This design was run with modified .lib files in place of the original ASAP7 PDK's. Gate delays, capacitances and power were changed (see the excerpt below), so these are not the results of the original ASAP7. The PDK's .lef, .gds and wire RC files are unchanged.

===== src/rtl/btn_event_pkg.sv =====
// rtl/btn_event_pkg.sv - types and helpers for the button event classifier
// Purpose: FSM state encoding and a small integer helper.
// Ports: none (package).
package btn_event_pkg;

  typedef enum logic [2:0] {
    IDLE   = 3'd0,
    PRESS1 = 3'd1,
    HOLD   = 3'd2,
    GAP    = 3'd3,
    PRESS2 = 3'd4
  } btn_state_e;

  function automatic int max_int(input int a, input int b);
    return (a > b) ? a : b;
  endfunction

endpackage


===== src/rtl/config_pkg.sv =====
// rtl/config_pkg.sv - shared timing configuration for the button input path
// Purpose: system clock frequency and the debounce and click timing defaults.
// Ports: none (package).
package config_pkg;

  localparam int ClkFreq    = 100_000_000;  // Hz
  localparam int StableTime = 10;           // ms, debouncer settle time
  localparam int LongTime   = 1000;         // ms, long-press threshold
  localparam int GapTime    = 250;          // ms, max release gap for a double click

endpackage


===== src/rtl/edge_det.sv =====
// rtl/edge_det.sv - registered-level edge detector
// Purpose: compares a level with its one-cycle registered copy.
// Ports:
//   clk   in   system clock
//   rst   in   asynchronous active-high reset
//   level in   level to watch
//   rise  out  level is 1 now and was 0 one cycle ago
//   fall  out  level is 0 now and was 1 one cycle ago
module edge_det (
  input  logic clk,
  input  logic rst,
  input  logic level,
  output logic rise,
  output logic fall
);

  logic prev;
  logic armed;

  // armed stays low for the first cycle after reset so that a level already
  // high when reset releases is absorbed into prev instead of reading as a rise.
  always_ff @(posedge clk or posedge rst) begin
    if (rst) begin
      prev  <= 1'b0;
      armed <= 1'b0;
    end else begin
      prev  <= level;
      armed <= 1'b1;
    end
  end

  assign rise = armed &  level & ~prev;
  assign fall = armed & ~level &  prev;

endmodule


===== src/rtl/btn_event_ctrl.sv =====
// rtl/btn_event_ctrl.sv - classifies a debounced button into short, long and double events
// Purpose: FSM with a saturating cycle counter timing press length and release gap.
// Ports:
//   clk_i       in   system clock, rising edge
//   rst_i       in   asynchronous active-high reset
//   en_i        in   controller enable; low forces IDLE
//   db_level_i  in   debounced switch level (1 = pressed)
//   short_o     out  one-cycle pulse, single short click
//   long_o      out  one-cycle pulse, long press
//   double_o    out  one-cycle pulse, double click
//   busy_o      out  high whenever state is not IDLE
//   state_o     out  current state encoding, debug
module btn_event_ctrl
  import btn_event_pkg::*;
#(
  parameter int ClkFreq  = config_pkg::ClkFreq,
  parameter int LongTime = config_pkg::LongTime,
  parameter int GapTime  = config_pkg::GapTime
) (
  input  logic       clk_i,
  input  logic       rst_i,
  input  logic       en_i,
  input  logic       db_level_i,
  output logic       short_o,
  output logic       long_o,
  output logic       double_o,
  output logic       busy_o,
  output logic [2:0] state_o
);

  localparam int LongCycles = ClkFreq / 1000 * LongTime;
  localparam int GapCycles  = ClkFreq / 1000 * GapTime;
  localparam int CntW       = $clog2(max_int(LongCycles, GapCycles) + 1);

  localparam logic [CntW-1:0] LongLast = CntW'(LongCycles - 1);
  localparam logic [CntW-1:0] GapLast  = CntW'(GapCycles - 1);

  if (LongCycles < 2 || GapCycles < 2) begin : g_bad_timing
    $error("btn_event_ctrl: LongCycles and GapCycles must both be at least 2");
  end

  logic            rise;
  logic            fall;
  btn_state_e      state;
  logic [CntW-1:0] cnt;
  logic [CntW-1:0] cnt_inc;

  edge_det u_edge (
    .clk   (clk_i),
    .rst   (rst_i),
    .level (db_level_i),
    .rise  (rise),
    .fall  (fall)
  );

  // Saturating increment: the counter parks at all-ones rather than wrapping.
  assign cnt_inc = (cnt == '1) ? cnt : cnt + 1'b1;

  // Edge tests come before timeout tests in every state, so an edge landing
  // on the timeout cycle takes priority.
  always_ff @(posedge clk_i or posedge rst_i) begin
    if (rst_i) begin
      state    <= IDLE;
      cnt      <= '0;
      short_o  <= 1'b0;
      long_o   <= 1'b0;
      double_o <= 1'b0;
    end else begin
      short_o  <= 1'b0;
      long_o   <= 1'b0;
      double_o <= 1'b0;
      if (!en_i) begin
        state <= IDLE;
        cnt   <= '0;
      end else begin
        case (state)
          IDLE: begin
            if (rise) begin
              state <= PRESS1;
              cnt   <= '0;
            end
          end
          PRESS1: begin
            if (fall) begin
              state <= GAP;
              cnt   <= '0;
            end else if (cnt == LongLast) begin
              state  <= HOLD;
              long_o <= 1'b1;
            end else begin
              cnt <= cnt_inc;
            end
          end
          HOLD: begin
            if (fall) begin
              state <= IDLE;
              cnt   <= '0;
            end
          end
          GAP: begin
            if (rise) begin
              state <= PRESS2;
              cnt   <= '0;
            end else if (cnt == GapLast) begin
              state   <= IDLE;
              cnt     <= '0;
              short_o <= 1'b1;
            end else begin
              cnt <= cnt_inc;
            end
          end
          PRESS2: begin
            if (fall) begin
              state    <= IDLE;
              cnt      <= '0;
              double_o <= 1'b1;
            end
          end
          default: begin
            state <= IDLE;
            cnt   <= '0;
          end
        endcase
      end
    end
  end

  assign busy_o  = (state != IDLE);
  assign state_o = state;

endmodule


===== config.mk =====
export PLATFORM = asap7
export DESIGN_NAME = btn_event_ctrl
export DESIGN_NICKNAME = d
export VERILOG_FILES = /design/src/rtl/btn_event_pkg.sv /design/src/rtl/config_pkg.sv /design/src/rtl/edge_det.sv /design/src/rtl/btn_event_ctrl.sv
export SDC_FILE = /design/constraint.sdc
export NUM_CORES = 1
export LEC_CHECK = 0
export BC_NLDM_LIB_FILES = /design/modified/asap7sc7p5t_AO_RVT_FF_nldm_211120.lib /design/modified/asap7sc7p5t_INVBUF_RVT_FF_nldm_220122.lib /design/modified/asap7sc7p5t_OA_RVT_FF_nldm_211120.lib /design/modified/asap7sc7p5t_SIMPLE_RVT_FF_nldm_211120.lib /design/modified/asap7sc7p5t_SEQ_RVT_FF_nldm_220123.lib
export BUFFER_PORTS_ARGS = -buffer_cell BUFx4_ASAP7_75t_R
export CAP_MARGIN = 10
export CORE_UTILIZATION = 30
export CORNER = BC
export CTS_CLUSTER_SIZE = 8
export DETAILED_ROUTE_END_ITERATION = 7
export PLACE_DENSITY_LB_ADDON = 0.1
export SLEW_MARGIN = 20
export SYNTH_ARGS = -nofsm -noshare
export SYNTH_HDL_FRONTEND = slang
export SYNTH_SLANG_ARGS = --single-unit
export TNS_END_PERCENT = 5

===== constraint.sdc =====
# times in ps, capacitances in fF
create_clock -name clk_i -period 483 [get_ports clk_i]
set_input_delay 72.45 -clock clk_i [delete_from_list [all_inputs] [get_ports clk_i]]
set_output_delay 72.45 -clock clk_i [all_outputs]
set_load 2 [all_outputs]

===== asap7_excerpts/config.mk =====
# From asap7/config.mk (excerpt)
# A value set with ?= is a default, which the design's own settings replace.
export DONT_USE_CELLS          = *x1p*_ASAP7* *xp*_ASAP7*
export DONT_USE_CELLS          += SDF* ICG*
export IO_PLACER_H             ?= M4
export IO_PLACER_V             ?= M5
export PLACE_DENSITY ?= 0.60
export MIN_ROUTING_LAYER       ?= M2
export MIN_CLK_ROUTING_LAYER   ?= M4
export MAX_ROUTING_LAYER       ?= M7

===== asap7_excerpts/tech.lef =====
# From asap7/lef/asap7_tech_1x_201209.lef (excerpt)
LAYER M1
  TYPE ROUTING ;
  DIRECTION VERTICAL ;
  PITCH 0.036 ;
  WIDTH 0.018 ;
END M1
LAYER M2
  TYPE ROUTING ;
  DIRECTION HORIZONTAL ;
  WIDTH 0.018 ;
  PITCH 0.045 0.036 ;
END M2
LAYER M3
  TYPE ROUTING ;
  DIRECTION VERTICAL ;
  PITCH 0.036 ;
  WIDTH 0.018 ;
END M3
LAYER M4
  TYPE ROUTING ;
  DIRECTION HORIZONTAL ;
  PITCH 0.048 ;
  WIDTH 0.024 ;
END M4
LAYER M5
  TYPE ROUTING ;
  DIRECTION VERTICAL ;
  PITCH 0.048 ;
  WIDTH 0.024 ;
END M5
LAYER M6
  TYPE ROUTING ;
  DIRECTION HORIZONTAL ;
  PITCH 0.064 ;
  WIDTH 0.032 ;
END M6
LAYER M7
  TYPE ROUTING ;
  DIRECTION VERTICAL ;
  PITCH 0.064 ;
  WIDTH 0.032 ;
  TYPE ROUTING ;
  DIRECTION VERTICAL ;
END M7
# From asap7/lef/asap7sc7p5t_28_R_1x_220121a.lef (excerpt)
SITE asap7sc7p5t
  CLASS CORE ;
  SIZE 0.054 BY 0.270 ;
END asap7sc7p5t

===== asap7_excerpts/setRC.tcl =====
# From asap7/setRC.tcl (excerpt)
# kohm/um and fF/um, for estimates until the routed wires are extracted.
set_layer_rc -layer M2 -resistance 4.62311E-02 -capacitance 1.84542E-01
set_layer_rc -layer M3 -resistance 3.63251E-02 -capacitance 1.53955E-01
set_layer_rc -layer M4 -resistance 2.03083E-02 -capacitance 1.89434E-01
set_layer_rc -layer M5 -resistance 1.93005E-02 -capacitance 1.71593E-01
set_layer_rc -layer M6 -resistance 1.18619E-02 -capacitance 1.76146E-01
set_layer_rc -layer M7 -resistance 1.25311E-02 -capacitance 1.47030E-01
set_wire_rc -signal -resistance 3.23151E-02 -capacitance 1.73323E-01
set_wire_rc -clock -resistance 5.13971E-02 -capacitance 1.44549E-01

===== asap7_excerpts/modified/cells.lib =====
/* Modified .lib (not the original ASAP7 values) */
/* Excerpt of the modified library that the flow read. It holds, for a selection of cell families,
   the type with the most instances after synthesis of run 1. It also covers part of the worst setup
   path after synthesis of run 1. Some of that path's arcs have their delay table, with only the
   index points near the path's slews and loads. Of an arc's conditions, only those that set its
   delay on the path are kept. The other tables are samples, cut to their first index points. All
   files have the units and conditions of the first. Other cells, attributes and tables are omitted.
   */
/* /design/modified/asap7sc7p5t_AO_RVT_FF_nldm_211120.lib (modified) */
library (asap7sc7p5t_AO_RVT_FF_nldm_211120) {
  delay_model : table_lookup;
  capacitive_load_unit (1,ff);
  leakage_power_unit : "1pW";
  time_unit : "1ps";
  voltage_unit : "1V";
  input_threshold_pct_fall : 50;
  input_threshold_pct_rise : 50;
  nom_voltage : 0.77;
  output_threshold_pct_fall : 50;
  output_threshold_pct_rise : 50;
  slew_lower_threshold_pct_fall : 10;
  slew_lower_threshold_pct_rise : 10;
  slew_upper_threshold_pct_fall : 90;
  slew_upper_threshold_pct_rise : 90;
  lu_table_template (delay_template_7x7_x1) {
    variable_1 : input_net_transition;
    variable_2 : total_output_net_capacitance;
  }
  power_lut_template (power_template_7x7_x1) {
    variable_1 : input_transition_time;
    variable_2 : total_output_net_capacitance;
  }
  cell (AO21x1_ASAP7_75t_R) {
    area : 0.08748;
    leakage_power () {
      value : 90.2166;
    }
    pin (Y) {
      direction : output;
      function : "(A1 * A2) + (B)";
      timing () {
        related_pin : "A1";
        timing_sense : positive_unate;
        timing_type : combinational;
        cell_rise (delay_template_7x7_x1) {
          index_1 ("5, 10");
          index_2 ("0.72, 1.44, 2.88");
          values ( \
            "12.1824, 14.4298, 18.4553", \
            "13.0499, 15.3009, 19.321" \
          );
        }
      }
      internal_power () {
        related_pin : "B";
        when : "(!A1 * !A2)";
        rise_power (power_template_7x7_x1) {
          index_1 ("5, 10");
          index_2 ("0.72, 1.44, 2.88");
          values ( \
            "0.0996504, 0.104338, 0.108404", \
            "0.0948656, 0.0987232, 0.102931" \
          );
        }
      }
    }
    pin (A1) {
      direction : input;
      capacitance : 0.78121;
    }
    pin (A2) {
      direction : input;
      capacitance : 0.799058;
    }
    pin (B) {
      direction : input;
      capacitance : 0.799423;
    }
  }
}
/* /design/modified/asap7sc7p5t_INVBUF_RVT_FF_nldm_220122.lib (modified) */
library (asap7sc7p5t_INVBUF_RVT_FF_nldm_211120) {
  lu_table_template (delay_template_7x7_x1) {
    variable_1 : input_net_transition;
    variable_2 : total_output_net_capacitance;
  }
  power_lut_template (power_template_7x7_x1) {
    variable_1 : input_transition_time;
    variable_2 : total_output_net_capacitance;
  }
  cell (BUFx2_ASAP7_75t_R) {
    area : 0.0729;
    leakage_power () {
      value : 73.062;
    }
    pin (Y) {
      direction : output;
      function : "A";
    }
    pin (A) {
      direction : input;
      capacitance : 0.848252;
    }
  }
  cell (BUFx3_ASAP7_75t_R) {
    area : 0.08748;
    pin (Y) {
      direction : output;
      function : "A";
      timing () {
        related_pin : "A";
        timing_sense : positive_unate;
        timing_type : combinational;
        cell_fall (delay_template_7x7_x1) {
          index_1 ("10, 20");
          index_2 ("5.76, 11.52");
          values ( \
            "13.5828, 17.1825", \
            "15.897, 19.5063" \
          );
        }
      }
    }
    pin (A) {
      direction : input;
      capacitance : 1.01946;
    }
  }
  cell (INVx1_ASAP7_75t_R) {
    area : 0.04374;
    leakage_power () {
      value : 42.4011;
    }
    pin (Y) {
      direction : output;
      function : "!A";
      timing () {
        related_pin : "A";
        timing_sense : negative_unate;
        timing_type : combinational;
        cell_rise (delay_template_7x7_x1) {
          index_1 ("5, 10, 20");
          index_2 ("0.72, 1.44");
          values ( \
            "5.14806, 7.10554", \
            "6.61307, 8.77241", \
            "8.68634, 11.5546" \
          );
        }
      }
      internal_power () {
        related_pin : "A";
        rise_power (power_template_7x7_x1) {
          index_1 ("5, 10");
          index_2 ("0.72, 1.44, 2.88");
          values ( \
            "0.179531, 0.1849, 0.189306", \
            "0.172858, 0.176089, 0.17936" \
          );
        }
      }
    }
    pin (A) {
      direction : input;
      capacitance : 0.752088;
    }
  }
}
/* /design/modified/asap7sc7p5t_OA_RVT_FF_nldm_211120.lib (modified) */
library (asap7sc7p5t_OA_RVT_FF_nldm_211120) {
  lu_table_template (delay_template_7x7_x1) {
    variable_1 : input_net_transition;
    variable_2 : total_output_net_capacitance;
  }
  cell (OAI21x1_ASAP7_75t_R) {
    area : 0.11664;
    leakage_power () {
      value : 87.9116;
    }
    pin (Y) {
      direction : output;
      function : "(!A1 * !A2) + (!B)";
      timing () {
        related_pin : "A1";
        timing_sense : negative_unate;
        timing_type : combinational;
        cell_rise (delay_template_7x7_x1) {
          index_1 ("5, 10, 20");
          index_2 ("0.72, 1.44, 2.88");
          values ( \
            "6.40424, 8.01363, 11.1275", \
            "7.6688, 9.25294, 12.3763", \
            "9.7792, 11.7386, 15.0843" \
          );
        }
      }
    }
    pin (A1) {
      direction : input;
      capacitance : 1.47466;
    }
    pin (A2) {
      direction : input;
      capacitance : 1.28391;
    }
    pin (B) {
      direction : input;
      capacitance : 1.64088;
    }
  }
}
/* /design/modified/asap7sc7p5t_SIMPLE_RVT_FF_nldm_211120.lib (modified) */
library (asap7sc7p5t_SIMPLE_RVT_FF_nldm_250407) {
  lu_table_template (delay_template_7x7) {
    variable_1 : input_net_transition;
    variable_2 : total_output_net_capacitance;
  }
  cell (AND2x4_ASAP7_75t_R) {
    area : 0.1458;
    pin (Y) {
      direction : output;
      function : "(A * B)";
      timing () {
        related_pin : "B";
        timing_sense : positive_unate;
        timing_type : combinational;
        cell_rise (delay_template_7x7) {
          index_1 ("10, 20, 40, 80");
          index_2 ("2.88, 5.76");
          values ( \
            "13.1804, 15.2986", \
            "15.3718, 17.5026", \
            "18.2203, 20.3808", \
            "21.9315, 24.1128" \
          );
        }
      }
    }
    pin (A) {
      direction : input;
      capacitance : 1.15086;
    }
    pin (B) {
      direction : input;
      capacitance : 1.10905;
    }
  }
  cell (AND3x1_ASAP7_75t_R) {
    area : 0.08748;
    cell_leakage_power : 102.527;
    leakage_power () {
      value : 102.527;
    }
    pin (Y) {
      direction : output;
      function : "(A * B * C)";
    }
    pin (A) {
      direction : input;
      capacitance : 0.666388;
    }
    pin (B) {
      direction : input;
      capacitance : 0.624696;
    }
    pin (C) {
      direction : input;
      capacitance : 0.658325;
    }
  }
  cell (NAND2x1_ASAP7_75t_R) {
    area : 0.08748;
    cell_leakage_power : 114.646;
    leakage_power () {
      value : 114.646;
    }
    pin (Y) {
      direction : output;
      function : "(!A) + (!B)";
      timing () {
        related_pin : "A";
        timing_sense : negative_unate;
        timing_type : combinational;
        cell_rise (delay_template_7x7) {
          index_1 ("5, 10, 20");
          index_2 ("0.72, 1.44, 2.88");
          values ( \
            "9.53858, 12.0014, 16.7886", \
            "11.5546, 14.0321, 18.852", \
            "15.122, 18.0698, 23.0797" \
          );
        }
      }
    }
    pin (A) {
      direction : input;
      capacitance : 1.15451;
    }
    pin (B) {
      direction : input;
      capacitance : 1.15619;
    }
  }
  cell (NOR2x1_ASAP7_75t_R) {
    area : 0.08748;
    cell_leakage_power : 60.0935;
    leakage_power () {
      value : 60.0935;
    }
    pin (Y) {
      direction : output;
      function : "(!A * !B)";
    }
    pin (A) {
      direction : input;
      capacitance : 1.42717;
    }
    pin (B) {
      direction : input;
      capacitance : 1.44649;
    }
  }
  cell (NOR2x2_ASAP7_75t_R) {
    area : 0.1458;
    pin (Y) {
      direction : output;
      function : "(!A * !B)";
      timing () {
        related_pin : "A";
        timing_sense : negative_unate;
        timing_type : combinational;
        cell_rise (delay_template_7x7) {
          index_1 ("10, 20, 40");
          index_2 ("1.44, 2.88, 5.76, 11.52");
          values ( \
            "8.27244, 10.3276, 14.2291, 21.9245", \
            "9.87087, 12.3292, 16.6591, 24.427", \
            "12.0161, 15.0381, 20.2203, 29.0613" \
          );
        }
      }
    }
    pin (A) {
      direction : input;
      capacitance : 2.76189;
    }
    pin (B) {
      direction : input;
      capacitance : 2.91682;
    }
  }
  cell (OR3x1_ASAP7_75t_R) {
    area : 0.08748;
    cell_leakage_power : 91.7364;
    leakage_power () {
      value : 91.7364;
    }
    pin (Y) {
      direction : output;
      function : "(A) + (B) + (C)";
    }
    pin (A) {
      direction : input;
      capacitance : 0.830193;
    }
    pin (B) {
      direction : input;
      capacitance : 0.778747;
    }
    pin (C) {
      direction : input;
      capacitance : 0.82076;
    }
  }
  cell (OR4x1_ASAP7_75t_R) {
    area : 0.10206;
    pin (Y) {
      direction : output;
      function : "(A) + (B) + (C) + (D)";
      timing () {
        related_pin : "C";
        timing_sense : positive_unate;
        timing_type : combinational;
        cell_fall (delay_template_7x7) {
          index_1 ("5, 10, 20");
          index_2 ("0.72, 1.44");
          values ( \
            "21.2593, 23.7094", \
            "22.0187, 24.4575", \
            "23.5207, 25.9564" \
          );
        }
      }
    }
    pin (A) {
      direction : input;
      capacitance : 0.834301;
    }
    pin (B) {
      direction : input;
      capacitance : 0.779329;
    }
    pin (C) {
      direction : input;
      capacitance : 0.777664;
    }
    pin (D) {
      direction : input;
      capacitance : 0.800663;
    }
  }
  cell (TIEHIx1_ASAP7_75t_R) {
    area : 0.04374;
    cell_leakage_power : 0.812955;
    leakage_power () {
      value : 0.812955;
    }
    pin (H) {
      direction : output;
      function : "1";
    }
  }
  cell (XOR2x1_ASAP7_75t_R) {
    area : 0.17496;
    cell_leakage_power : 241.728;
    leakage_power () {
      value : 241.728;
    }
    pin (Y) {
      direction : output;
      function : "(A * !B) + (!A * B)";
      timing () {
        related_pin : "B";
        timing_sense : positive_unate;
        timing_type : combinational;
        when : "!A";
        cell_rise (delay_template_7x7) {
          index_1 ("20, 40, 80");
          index_2 ("0.72, 1.44");
          values ( \
            "21.8807, 24.5028", \
            "25.7012, 28.3028", \
            "30.3308, 32.9908" \
          );
        }
      }
    }
    pin (A) {
      direction : input;
      capacitance : 2.15957;
    }
    pin (B) {
      direction : input;
      capacitance : 2.15509;
    }
  }
}
/* /design/modified/asap7sc7p5t_SEQ_RVT_FF_nldm_220123.lib (modified) */
library (asap7sc7p5t_SEQ_RVT_FF_nldm_220123) {
  lu_table_template (delay_template_7x7) {
    variable_1 : input_net_transition;
    variable_2 : total_output_net_capacitance;
  }
  power_lut_template (passive_power_template_7x1) {
    variable_1 : input_transition_time;
  }
  cell (DFFASRHQNx1_ASAP7_75t_R) {
    area : 0.37908;
    leakage_power () {
      value : 150.63;
    }
    pin (QN) {
      direction : output;
      function : "IQN";
      timing () {
        related_pin : "CLK";
        timing_sense : non_unate;
        timing_type : rising_edge;
        cell_fall (delay_template_7x7) {
          index_1 ("5, 10");
          index_2 ("5.76, 11.52");
          values ( \
            "57.5177, 73.3642", \
            "59.0834, 74.9293" \
          );
        }
      }
    }
    pin (CLK) {
      direction : input;
      capacitance : 0.69435;
      internal_power () {
        when : "(!D * !RESETN * !SETN * !QN)";
        rise_power (passive_power_template_7x1) {
          index_1 ("5, 10");
          values ( \
            "0.411435, 0.405482" \
          );
        }
      }
    }
    pin (D) {
      direction : input;
      capacitance : 0.860332;
    }
    pin (RESETN) {
      direction : input;
      capacitance : 1.10801;
    }
    pin (SETN) {
      direction : input;
      capacitance : 1.60695;
    }
    ff (IQN,IQNN) {
      clear : "!SETN";
      clocked_on : "CLK";
      next_state : "!D";
      preset : "!RESETN";
    }
  }
}

Results with the modified .lib:
== Use of the excerpt's cells after synthesis of run 1 ==
Instances and area
  DFFASRHQNx1: number 35, area of all instances 13.268 um2
  INVx1: number 34, area of all instances 1.487 um2
  AO21x1: number 19, area of all instances 1.662 um2
  OR3x1: number 16, area of all instances 1.400 um2
  OAI21x1: number 11, area of all instances 1.283 um2
  OR4x1: number 10, area of all instances 1.021 um2
  AND3x1: number 9, area of all instances 0.787 um2
  NAND2x1: number 8, area of all instances 0.700 um2
  NOR2x1: number 7, area of all instances 0.612 um2
  BUFx2: number 5, area of all instances 0.364 um2
  XOR2x1: number 2, area of all instances 0.350 um2
  BUFx3: number 2, area of all instances 0.175 um2
  AND2x4: number 1, area of all instances 0.146 um2
  NOR2x2: number 1, area of all instances 0.146 um2
  TIEHIx1: number 1, area of all instances 0.044 um2
  types not in the excerpt (20): number 61, area of all instances 7.290 um2
  total: number 222, area of all instances 30.735 um2

== Slew, load and delay along the worst setup path after synthesis of run 1 ==
OpenSTA, ideal clock, no wires.
Start of the path
  path type: reg-to-reg
  launch clock arrival: 0.0 ps
Arc by arc
  DFFASRHQNx1: pins CLK to QN, transitions rise to fall, input slew 0.0 ps, output load 6.05 fF, cell delay 56.8 ps
  OR4x1: pins A to Y, transitions fall to fall, input slew 42.6 ps, output load 3.03 fF, cell delay 33.1 ps
  OR4x2: pins C to Y, transitions fall to fall, input slew 18.7 ps, output load 4.61 fF, cell delay 34.0 ps
  OR4x1: pins C to Y, transitions fall to fall, input slew 17.5 ps, output load 1.02 fF, cell delay 24.2 ps
  BUFx3: pins A to Y, transitions fall to fall, input slew 10.1 ps, output load 9.27 fF, cell delay 15.8 ps
  NOR2x2: pins A to Y, transitions fall to rise, input slew 13.8 ps, output load 3.94 fF, cell delay 12.6 ps
  OR4x2: pins D to Y, transitions rise to rise, input slew 20.6 ps, output load 7.36 fF, cell delay 22.1 ps
  XOR2x1: pins B to Y, transitions rise to rise, input slew 20.9 ps, output load 1.11 fF, cell delay 23.5 ps
  AND2x4: pins B to Y, transitions rise to rise, input slew 24.1 ps, output load 0.86 fF, cell delay 14.5 ps
At the end point
  arrival: 236.4 ps
  data required time: 468.2 ps
  path slack: 231.8 ps

Results with the modified .lib:
==> flow_metrics.env, run 1 <==
export IMPL_wl_m3_um=281
export IMPL_syn_to_final_growth_pct=16.3
export IMPL_dieArea_um2=147
export IMPL_drive_gt1_share_pct=20.4
export IMPL_fin_crit_sh_pct=62.2
export IMPL_setup_viol=0
export IMPL_drt_wirelength_per_cell_um=1.71
export IMPL_die_y_um=12.1
export IMPL_drt_pass1_iterations=3
export IMPL_multiInputGateArea_um2=15.4
export IMPL_max_freq_mhz=3330
export IMPL_grt_use_total_pct=5.04
export IMPL_synth_warnings=1
export IMPL_grt_pass1_vias=1950
export IMPL_outcome="complete, no violations"
export IMPL_cts_buffer_depth=2
export IMPL_wl_m4_um=22
export IMPL_synth_avg_cell_area_um2=0.138
export IMPL_mostFrequentLayoutCell="TIEHIx1"
export IMPL_cp_slowest_cell="DFFASRHQNx1"
export IMPL_synthesis_area_um2=30.7
export IMPL_cts_hold_buf=0
export IMPL_drcViolationCount=0
export IMPL_synth_seq_cells=35
export IMPL_fin_skew_ps=3.35
export IMPL_top_layer_used="M5"
export IMPL_nNetsFinal=272
export IMPL_fin_setup_tns_ps=0
export IMPL_numCtsBuffers=5
export IMPL_clkSinkCount=35
export IMPL_design_area_um2=35.8
export IMPL_hold_viol_final=0
export IMPL_wl_m2_um=268
export IMPL_worstHoldPathCells=1
export IMPL_ant_nets=0
export IMPL_num_fill_cells=506
export IMPL_hp_class="primary input to flip-flop"
export IMPL_die_width_um=12.1
export IMPL_diodes=0
export IMPL_finalMaxSlewViolations=0
export IMPL_core_um2=100
export IMPL_grt_ovfl_total=0
export IMPL_seq_area_frac_synth_pct=43.2
export IMPL_root_buffer="BUFx2"
export IMPL_cts_max_level=2
export IMPL_grt_start_max_net_pins=36
export IMPL_worstPathArrival_ps=320
export IMPL_tightest_slew_ps=113
export IMPL_cts_tree="done"
export IMPL_cp_cell_sequence="OR4x1 -> OR2x2 -> OR5x1 -> OAI21x1 -> OR4x2 -> XNOR2x1 -> AND2x2"
export IMPL_place_congestion=0.540
export IMPL_avgViaCountPerCell=6.20
export IMPL_seqCellArea_um2=13.3
export IMPL_io_pins=11
export IMPL_most_common_layout_cells="TIEHIx1, INVx1, DFFASRHQNx1"
export IMPL_port_buffers=10
export IMPL_fp_row_count=37
export IMPL_final_cells=343
export IMPL_drv_cap=0
export IMPL_fin_ws_ps=182
export IMPL_cp_slowest_stage_delay_ps=65
export IMPL_place_area_um2=35.0
export IMPL_criticalPathCategory="flip-flop to flip-flop"
export IMPL_reg2regPathDepth=7
export IMPL_synthCells=222
export IMPL_crit_path_end_kind="flip-flop"
export IMPL_grt_pass1_wl_um=958
export IMPL_crit_required_ps=503
export IMPL_final_util_pct=35.6
export IMPL_drt_iter0_markers=42
export IMPL_worstSetupStartpointType="flip-flop"
export IMPL_irDropWorstVdd_v=0.00304
export IMPL_placedCellCount=335
export IMPL_cellLeakagePower_nw=17.6
export IMPL_cts_setup_buffers=0
export IMPL_clk_latency_ps=32
export IMPL_dp_slack_ps=184
export IMPL_vias=2125
export IMPL_initial_core_util_pct=30.6
export IMPL_crit_fanout=22
export IMPL_cts_resized=0
export IMPL_maxSlewHeadroom_pct=64.5
export IMPL_hold_slack_ps=39.9
export IMPL_wirelength_um=585
export IMPL_min_period_ps=301
export IMPL_synth_cell_types=35
export IMPL_place_hpwl_um=407
export IMPL_powerDensity_nw_per_um2=8820
export IMPL_rsz0062_at_grt="false"
export IMPL_clkSlewWorstSetupHoldPaths_ps=24
export IMPL_power_total_mw=0.315
==> layer usage <==
metal	track usage, %	vias up
M1	-	835
M2	12.6	1225
M3	9.39	54
M4	1.40	11
M5	1.39	0
M6	0	0
M7	0	-
==> critical path, delay by kind of cell, from the launching register on <==
| kind | cells | cell delay [ps] |
|---|---|---|
| XOR/XNOR | 1 | 23 |
| flip-flops | 1 | 65 |
| AND/OR/NAND/NOR | 5 | 137 |
| AO/OA/AOI/OAI | 1 | 54 |
==> flip-flops by register name (all words and copies together) (netlist names) <==
name and count:
long_o 1, short_o 1, u_edge.armed 1, u_edge.prev 1, state_o 3, cnt 27
double_o 1
==> kinds of logic after synthesis <==
family                    share of synthesized area, %
other                                            0.142
and+or+nand+nor                                   25.3
xor gates and xnor gates                          1.71
buffers and inverters                             6.59
DFF                                               43.2
AOI/OAI and AO/OA                                 23.1
==> report_power, final <==
| group | switching [mW] | total [mW] | leakage, nW | internal (mW) |
|---|---|---|---|---|
| clock network | 0.0484 | 0.0936 | 0.460 | 0.0453 |
| registers | 0.0152 | 0.105 | 2.80 | 0.0896 |
| logic | 0.0698 | 0.117 | 14.3 | 0.0471 |
==> area by class of cell <==
type                            count  share of cell area (%)
Sequential cell                    35                    37.1
Timing Repair Buffer               11                    3.10
Clock buffer                        7                    2.00
Tap cell                           74                    6.04
Clock inverter                      1                   0.122
Tie cell                           36                    4.40
Inverter                           34                    4.16
Multi-Input combinational cell    145                    43.1
==> synth_stat cells, drive strengths merged <==
cell	number	area [um^2]
AOI21	2	0.233
OR3	16	1.40
OR5	3	0.350
AO31	2	0.467
OR2	11	0.962
AND5	3	0.350
OA211	8	0.933
DFFASRHQN	35	13.3
AND4	1	0.102
OA21	3	0.306
AO21	20	1.76
XNOR2	1	0.175
OAI21	11	1.28
AO221	2	0.292
NOR2	8	0.758
AND2	7	0.671
AO22	8	1.06
OAI22	3	0.437
OR4	13	1.37
NAND3	1	0.160
AOI211	1	0.175
XOR2	2	0.350
AND3	9	0.787
TIEHI	1	0.0437
AOI22	1	0.146
BUF	7	0.539
NOR3	1	0.160
NAND2	8	0.700
INV	34	1.49
==> worst paths after layout <==
check | slack [ps] | end | from
setup / recovery | 182 | cnt[12] | cnt[0]
hold / removal | 40 | u_edge.prev | db_level_i
setup reg to reg | 182 | cnt[12] | cnt[0]
hold reg to reg | 50 | cnt[19] | cnt[19]
max in group asynchronous | 398 | cnt[21] | rst_i
min in group asynchronous | 61 | cnt[2] | rst_i
(Power assumes the default switching activity.)
==> run 2, diff against run 1 <==
==> constraint.sdc (replaced) <==
# times in ps, capacitances in fF
create_clock -name clk_i -period 305 [get_ports clk_i]
set_input_delay 45.75 -clock clk_i [delete_from_list [all_inputs] [get_ports clk_i]]
set_output_delay 45.75 -clock clk_i [all_outputs]
set_load 2 [all_outputs]
Results with the modified .lib:
==> run 2 against run 1 <==
Non-clock buffer count grew 5. Worst hold slack lost 27 ps. Critical path type unchanged. Highest routed layer unchanged. Combinational power grew 74%. Critical path depth is the same. Worst setup slack lost 150 ps. Design area grew 1.2%. Count of clock-buffer cells in the layout is the same. Register-to-register slack lost 150 ps. Sequential share of layout area shrank 0.45 points.
==> flow_metrics.env, run 2 (synthesis results as in run 1) <==
export IMPL_outcome="complete, no violations"
export IMPL_drt_pass1_iterations=3
export IMPL_crit_required_ps=324
export IMPL_cts_max_level=2
export IMPL_root_buffer="BUFx2"
export IMPL_fin_skew_ps=3.94
export IMPL_maxSlewHeadroom_pct=62.4
export IMPL_worstSetupStartpointType="flip-flop"
export IMPL_grt_use_total_pct=5.30
export IMPL_setup_viol=0
export IMPL_grt_ovfl_total=0
export IMPL_irDropWorstVdd_v=0.00435
export IMPL_cts_buffer_depth=2
export IMPL_cp_slowest_stage_delay_ps=59
export IMPL_wl_m2_um=272
export IMPL_finalMaxSlewViolations=0
export IMPL_min_period_ps=276
export IMPL_criticalPathCategory="flip-flop to flip-flop"
export IMPL_crit_family="simple AND/OR/NAND/NOR gates"
export IMPL_mostFrequentLayoutCell="TIEHIx1"
export IMPL_die_y_um=12.1
export IMPL_cellLeakagePower_nw=18.1
export IMPL_fp_row_count=37
export IMPL_fin_crit_sh_pct=90.5
export IMPL_hp_class="primary input to flip-flop"
export IMPL_io_pins=11
export IMPL_num_fill_cells=519
export IMPL_fin_setup_tns_ps=0
export IMPL_ant_nets=0
export IMPL_worstPathArrival_ps=295
export IMPL_grt_start_max_net_pins=23
export IMPL_grt_pass1_wl_um=1010
export IMPL_vias=2184
export IMPL_nNetsFinal=277
export IMPL_drv_cap=0
export IMPL_drcViolationCount=0
export IMPL_crit_path_end_kind="flip-flop"
export IMPL_place_area_um2=35.4
export IMPL_clkSlewWorstSetupHoldPaths_ps=24
export IMPL_numCtsBuffers=5
export IMPL_wirelength_um=615
export IMPL_syn_to_final_growth_pct=17.7
export IMPL_die_width_um=12.1
export IMPL_cts_setup_buffers=0
export IMPL_rsz0062_at_grt="false"
export IMPL_clkSinkCount=35
export IMPL_cts_hold_buf=0
export IMPL_cp_cell_sequence="OR4x1 -> OR2x2 -> OR5x1 -> OAI21x1 -> OR4x2 -> XOR2x1 -> AND2x4"
export IMPL_drive_gt1_share_pct=21.9
export IMPL_diodes=0
export IMPL_design_area_um2=36.2
export IMPL_max_freq_mhz=3620
export IMPL_grt_pass1_vias=2027
export IMPL_seqCellArea_um2=13.3
export IMPL_crit_fanout=15
export IMPL_drt_iter0_markers=78
export IMPL_largest_reg_flops=27
export IMPL_tightest_slew_ps=120
export IMPL_wl_m4_um=24
export IMPL_most_common_layout_cells="TIEHIx1, INVx1, DFFASRHQNx1"
export IMPL_dieArea_um2=147
export IMPL_hold_viol_final=0
export IMPL_wl_m3_um=306
export IMPL_hold_slack_ps=12.9
export IMPL_clk_latency_ps=32
export IMPL_place_congestion=0.555
export IMPL_drt_wirelength_per_cell_um=1.77
export IMPL_crit_buf_inv=0
export IMPL_place_hpwl_um=443
export IMPL_cp_slowest_cell="DFFASRHQNx1"
export IMPL_avgViaCountPerCell=6.28
export IMPL_powerDensity_nw_per_um2=14200
export IMPL_core_um2=100
export IMPL_regMostFlops="cnt"
export IMPL_initial_core_util_pct=30.6
export IMPL_multiInputGateArea_um2=15.4
export IMPL_cts_tree="done"
export IMPL_cts_resized=0
export IMPL_port_buffers=10
[run 2: area by class of cell]
class                           instances  share of cell area (%)
Clock buffer                            7                    1.97
Sequential cell                        35                    36.7
Inverter                               34                    4.11
Multi-Input combinational cell        145                    42.5
Tap cell                               74                    5.96
Tie cell                               36                    4.35
Clock inverter                          1                   0.121
Timing Repair Buffer                   16                    4.27
[run 2: worst reg2reg max path: cells and delay by family (launching register included)]
family | cells | stage delay, ps
compound gates | 1 | 42
xor+xnor | 1 | 25
flops | 1 | 59
simple gates | 5 | 137
[run 2: per-stage QoR]
step	std cells	setup WS (ps)	util [%]	power, mW
6_report	348	29.0	36.1	0.513
5_1_grt	348	22.1	36.1	0.533
4_1_cts	348	29.9	36.1	0.518
3_5_place_dp	340	34.1	35.3	0.370
3_3_place_gp	340	36.3	35.3	0.370
2_1_floorplan	257	53.8	-	0.327
[run 2: path summary, 6_finish.rpt]
kind / startpoint / endpoint / slack, ps / cells past startpoint
max in group asynchronous: rst_i / cnt[17] / 205 / 3
worst min-delay path: db_level_i / u_edge.prev / 13 / 1
min in group asynchronous: rst_i / cnt[4] / 37 / 2
worst max register to register: cnt[1] / cnt[20] / 29 / 7
worst max-delay path: cnt[1] / cnt[20] / 29 / 7
worst min register to register: cnt[19] / cnt[19] / 51 / 2
[run 2: where the power goes]
group	total, mW	switching [mW]	internal, mW
Sequential	0.161	0.0192	0.142
Combinational	0.204	0.120	0.0838
Clock	0.148	0.0764	0.0717
Total	0.513	0.216	0.297
[run 2: layer usage]
layer	track usage [%]	share of wire [%]	up-vias
M6	0	0	0
M5	1.39	1.8	0
M7	0	0	-
M2	12.8	44	1262
M1	-	-	844
M4	1.37	3.9	14
M3	10.4	50	64
==> run 3, diff against run 2 <==
--- a/config.mk
+++ b/config.mk
@@ -6,7 +6,7 @@
 export NUM_CORES = 1
 export LEC_CHECK = 0
 export BC_NLDM_LIB_FILES = /design/modified/asap7sc7p5t_AO_RVT_FF_nldm_211120.lib /design/modified/asap7sc7p5t_INVBUF_RVT_FF_nldm_220122.lib /design/modified/asap7sc7p5t_OA_RVT_FF_nldm_211120.lib /design/modified/asap7sc7p5t_SIMPLE_RVT_FF_nldm_211120.lib /design/modified/asap7sc7p5t_SEQ_RVT_FF_nldm_220123.lib
-export BUFFER_PORTS_ARGS = -buffer_cell BUFx4_ASAP7_75t_R
+export BUFFER_PORTS_ARGS = -buffer_cell BUFx2_ASAP7_75t_R
 export CAP_MARGIN = 10
 export CORE_UTILIZATION = 30
 export CORNER = BC
Results with the modified .lib:
==> run 3 against run 2 <==
Worst hold slack hardly changed. Sequential power is 3% higher. Final cell count is 1.1% lower. Design area is 2.3% lower. Worst setup slack worse by 2.8 ps. Critical path type unchanged. Largest cell class unchanged. Largest power group unchanged.
==> flow_metrics.env, run 3 (synthesis results as in run 1) <==
export IMPL_cts_max_level=2
export IMPL_drt_pass1_iterations=4
export IMPL_place_congestion=0.534
export IMPL_min_to="u_edge.prev"
export IMPL_grt_pass1_vias=1955
export IMPL_r2r_slack_ps=26
export IMPL_fin_crit_sh_pct=91.4
export IMPL_numCtsBuffers=5
export IMPL_nNetsFinal=275
export IMPL_dieArea_um2=147
export IMPL_place_hpwl_um=438
export IMPL_tightest_slew_ps=128
export IMPL_rsz0062_at_grt="false"
export IMPL_die_width_um=12.1
export IMPL_cp_slowest_cell="DFFASRHQNx1"
export IMPL_root_buffer="BUFx2"
export IMPL_core_um2=100
export IMPL_finalMaxSlewViolations=0
export IMPL_hold_slack_ps=12.9
export IMPL_syn_to_final_growth_pct=15.1
export IMPL_cts_setup_buffers=0
export IMPL_rr_endpoint="cnt[20]"
export IMPL_worstPathArrival_ps=297
export IMPL_cellLeakagePower_nw=17.3
export IMPL_hold_path_startpoint="db_level_i"
export IMPL_final_util_pct=35.3
export IMPL_crit_family="simple AND/OR/NAND/NOR gates"
export IMPL_io_pins=11
export IMPL_grt_ovfl_total=0
export IMPL_drv_cap=0
export IMPL_final_cells=344
export IMPL_fin_setup_tns_ps=0
export IMPL_crit_path_end_kind="flip-flop"
export IMPL_irDropWorstVdd_v=0.00437
export IMPL_design_area_um2=35.4
export IMPL_cp_slowest_stage_delay_ps=65
export IMPL_regMostFlops="cnt"
export IMPL_r2r_start="cnt[0]"
export IMPL_busiest_layer="M2"
export IMPL_criticalPathCategory="flip-flop to flip-flop"
export IMPL_fin_ws_ps=26.2
export IMPL_num_fill_cells=530
export IMPL_cp_cell_sequence="OR4x1 -> OR2x2 -> OR5x1 -> OAI21x1 -> OR4x2 -> XOR2x1 -> AND2x4"
export IMPL_powerDensity_nw_per_um2=12800
export IMPL_port_buffers=10
export IMPL_cts_tree="done"
export IMPL_clkSinkCount=35
export IMPL_power_total_mw=0.454
export IMPL_clk_latency_ps=32
export IMPL_clkSlewWorstSetupHoldPaths_ps=23
export IMPL_m4_usage_pct=1.32
export IMPL_avgViaCountPerCell=6.32
export IMPL_maxSlewHeadroom_pct=60.1
export IMPL_initial_core_util_pct=30.6
export IMPL_cts_hold_buf=0
export IMPL_dp_slack_ps=32.7
export IMPL_die_y_um=12.1
export IMPL_crit_buf_inv=0
export IMPL_largest_reg_flops=27
export IMPL_cts_resized=0
export IMPL_min_period_ps=279
export IMPL_drt_wirelength_per_cell_um=1.75
export IMPL_startpoint="cnt[0]"
export IMPL_placedCellCount=338
export IMPL_place_area_um2=35.0
export IMPL_grt_start_max_net_pins=22
export IMPL_vias=2174
export IMPL_outcome="complete, no violations"
export IMPL_worstHoldPathCells=1
export IMPL_drive_gt1_share_pct=20.7
export IMPL_use_m3_pct=9.98
export IMPL_hp_class="primary input to flip-flop"
export IMPL_mostFrequentLayoutCell="TIEHIx1"
export IMPL_drt_iter0_markers=68
export IMPL_setup_viol=0
export IMPL_grt_use_total_pct=5.23
export IMPL_ant_nets=0
export IMPL_fin_skew_ps=3.70
export IMPL_most_common_layout_cells="TIEHIx1, INVx1, DFFASRHQNx1"
export IMPL_fp_row_count=37
export IMPL_diodes=0
export IMPL_grt_pass1_wl_um=987
export IMPL_max_freq_mhz=3590
export IMPL_grt_use_m2_pct=12.8
export IMPL_reg2regPathDepth=7
export IMPL_wirelength_um=601
export IMPL_crit_required_ps=323
export IMPL_hold_viol_final=0
export IMPL_worstSetupStartpointType="flip-flop"
export IMPL_crit_fanout=13
export IMPL_drcViolationCount=0
export IMPL_cts_buffer_depth=2
==> run 3: power by group <==
part / switching, mW / internal, mW / leakage, nW
Sequential: 0.0239 / 0.142 / 2.80
Clock: 0.0713 / 0.0317 / 0.204
Combinational: 0.114 / 0.0707 / 14.3
Total: 0.209 / 0.244 / 17.3
==> run 3: area by class of cell <==
class                   instances  area [um^2]  share of cell area, %
clock buffers                   5        0.365                   1.03
multi-input cells             145         15.4                   43.5
repair buffers                 14         1.08                   3.05
tie cells                      36         1.57                   4.45
inverters                      34         1.49                   4.20
well taps                      74         2.16                   6.10
flip-flops and latches         35         13.3                   37.5
clock inverters                 1       0.0437                  0.124
==> run 3: layer usage <==
| layer | up-vias | wire, um |
|---|---|---|
| M1 | 838 | - |
| M2 | 1238 | 261 |
| M3 | 85 | 291 |
| M4 | 13 | 36 |
| M5 | 0 | 12 |
| M6 | 0 | 0 |
| M7 | - | 0 |
==> run 3: worst max-delay path by stage <==
stage / end / slack, ps / cells past startpoint
floorplan: cnt[20] / 54 / 8
global placement: cnt[20] / 35 / 7
detailed placement: cnt[20] / 33 / 7
CTS: cnt[12] / 29 / 7
global route: cnt[12] / 21 / 7
finish: cnt[20] / 26 / 7
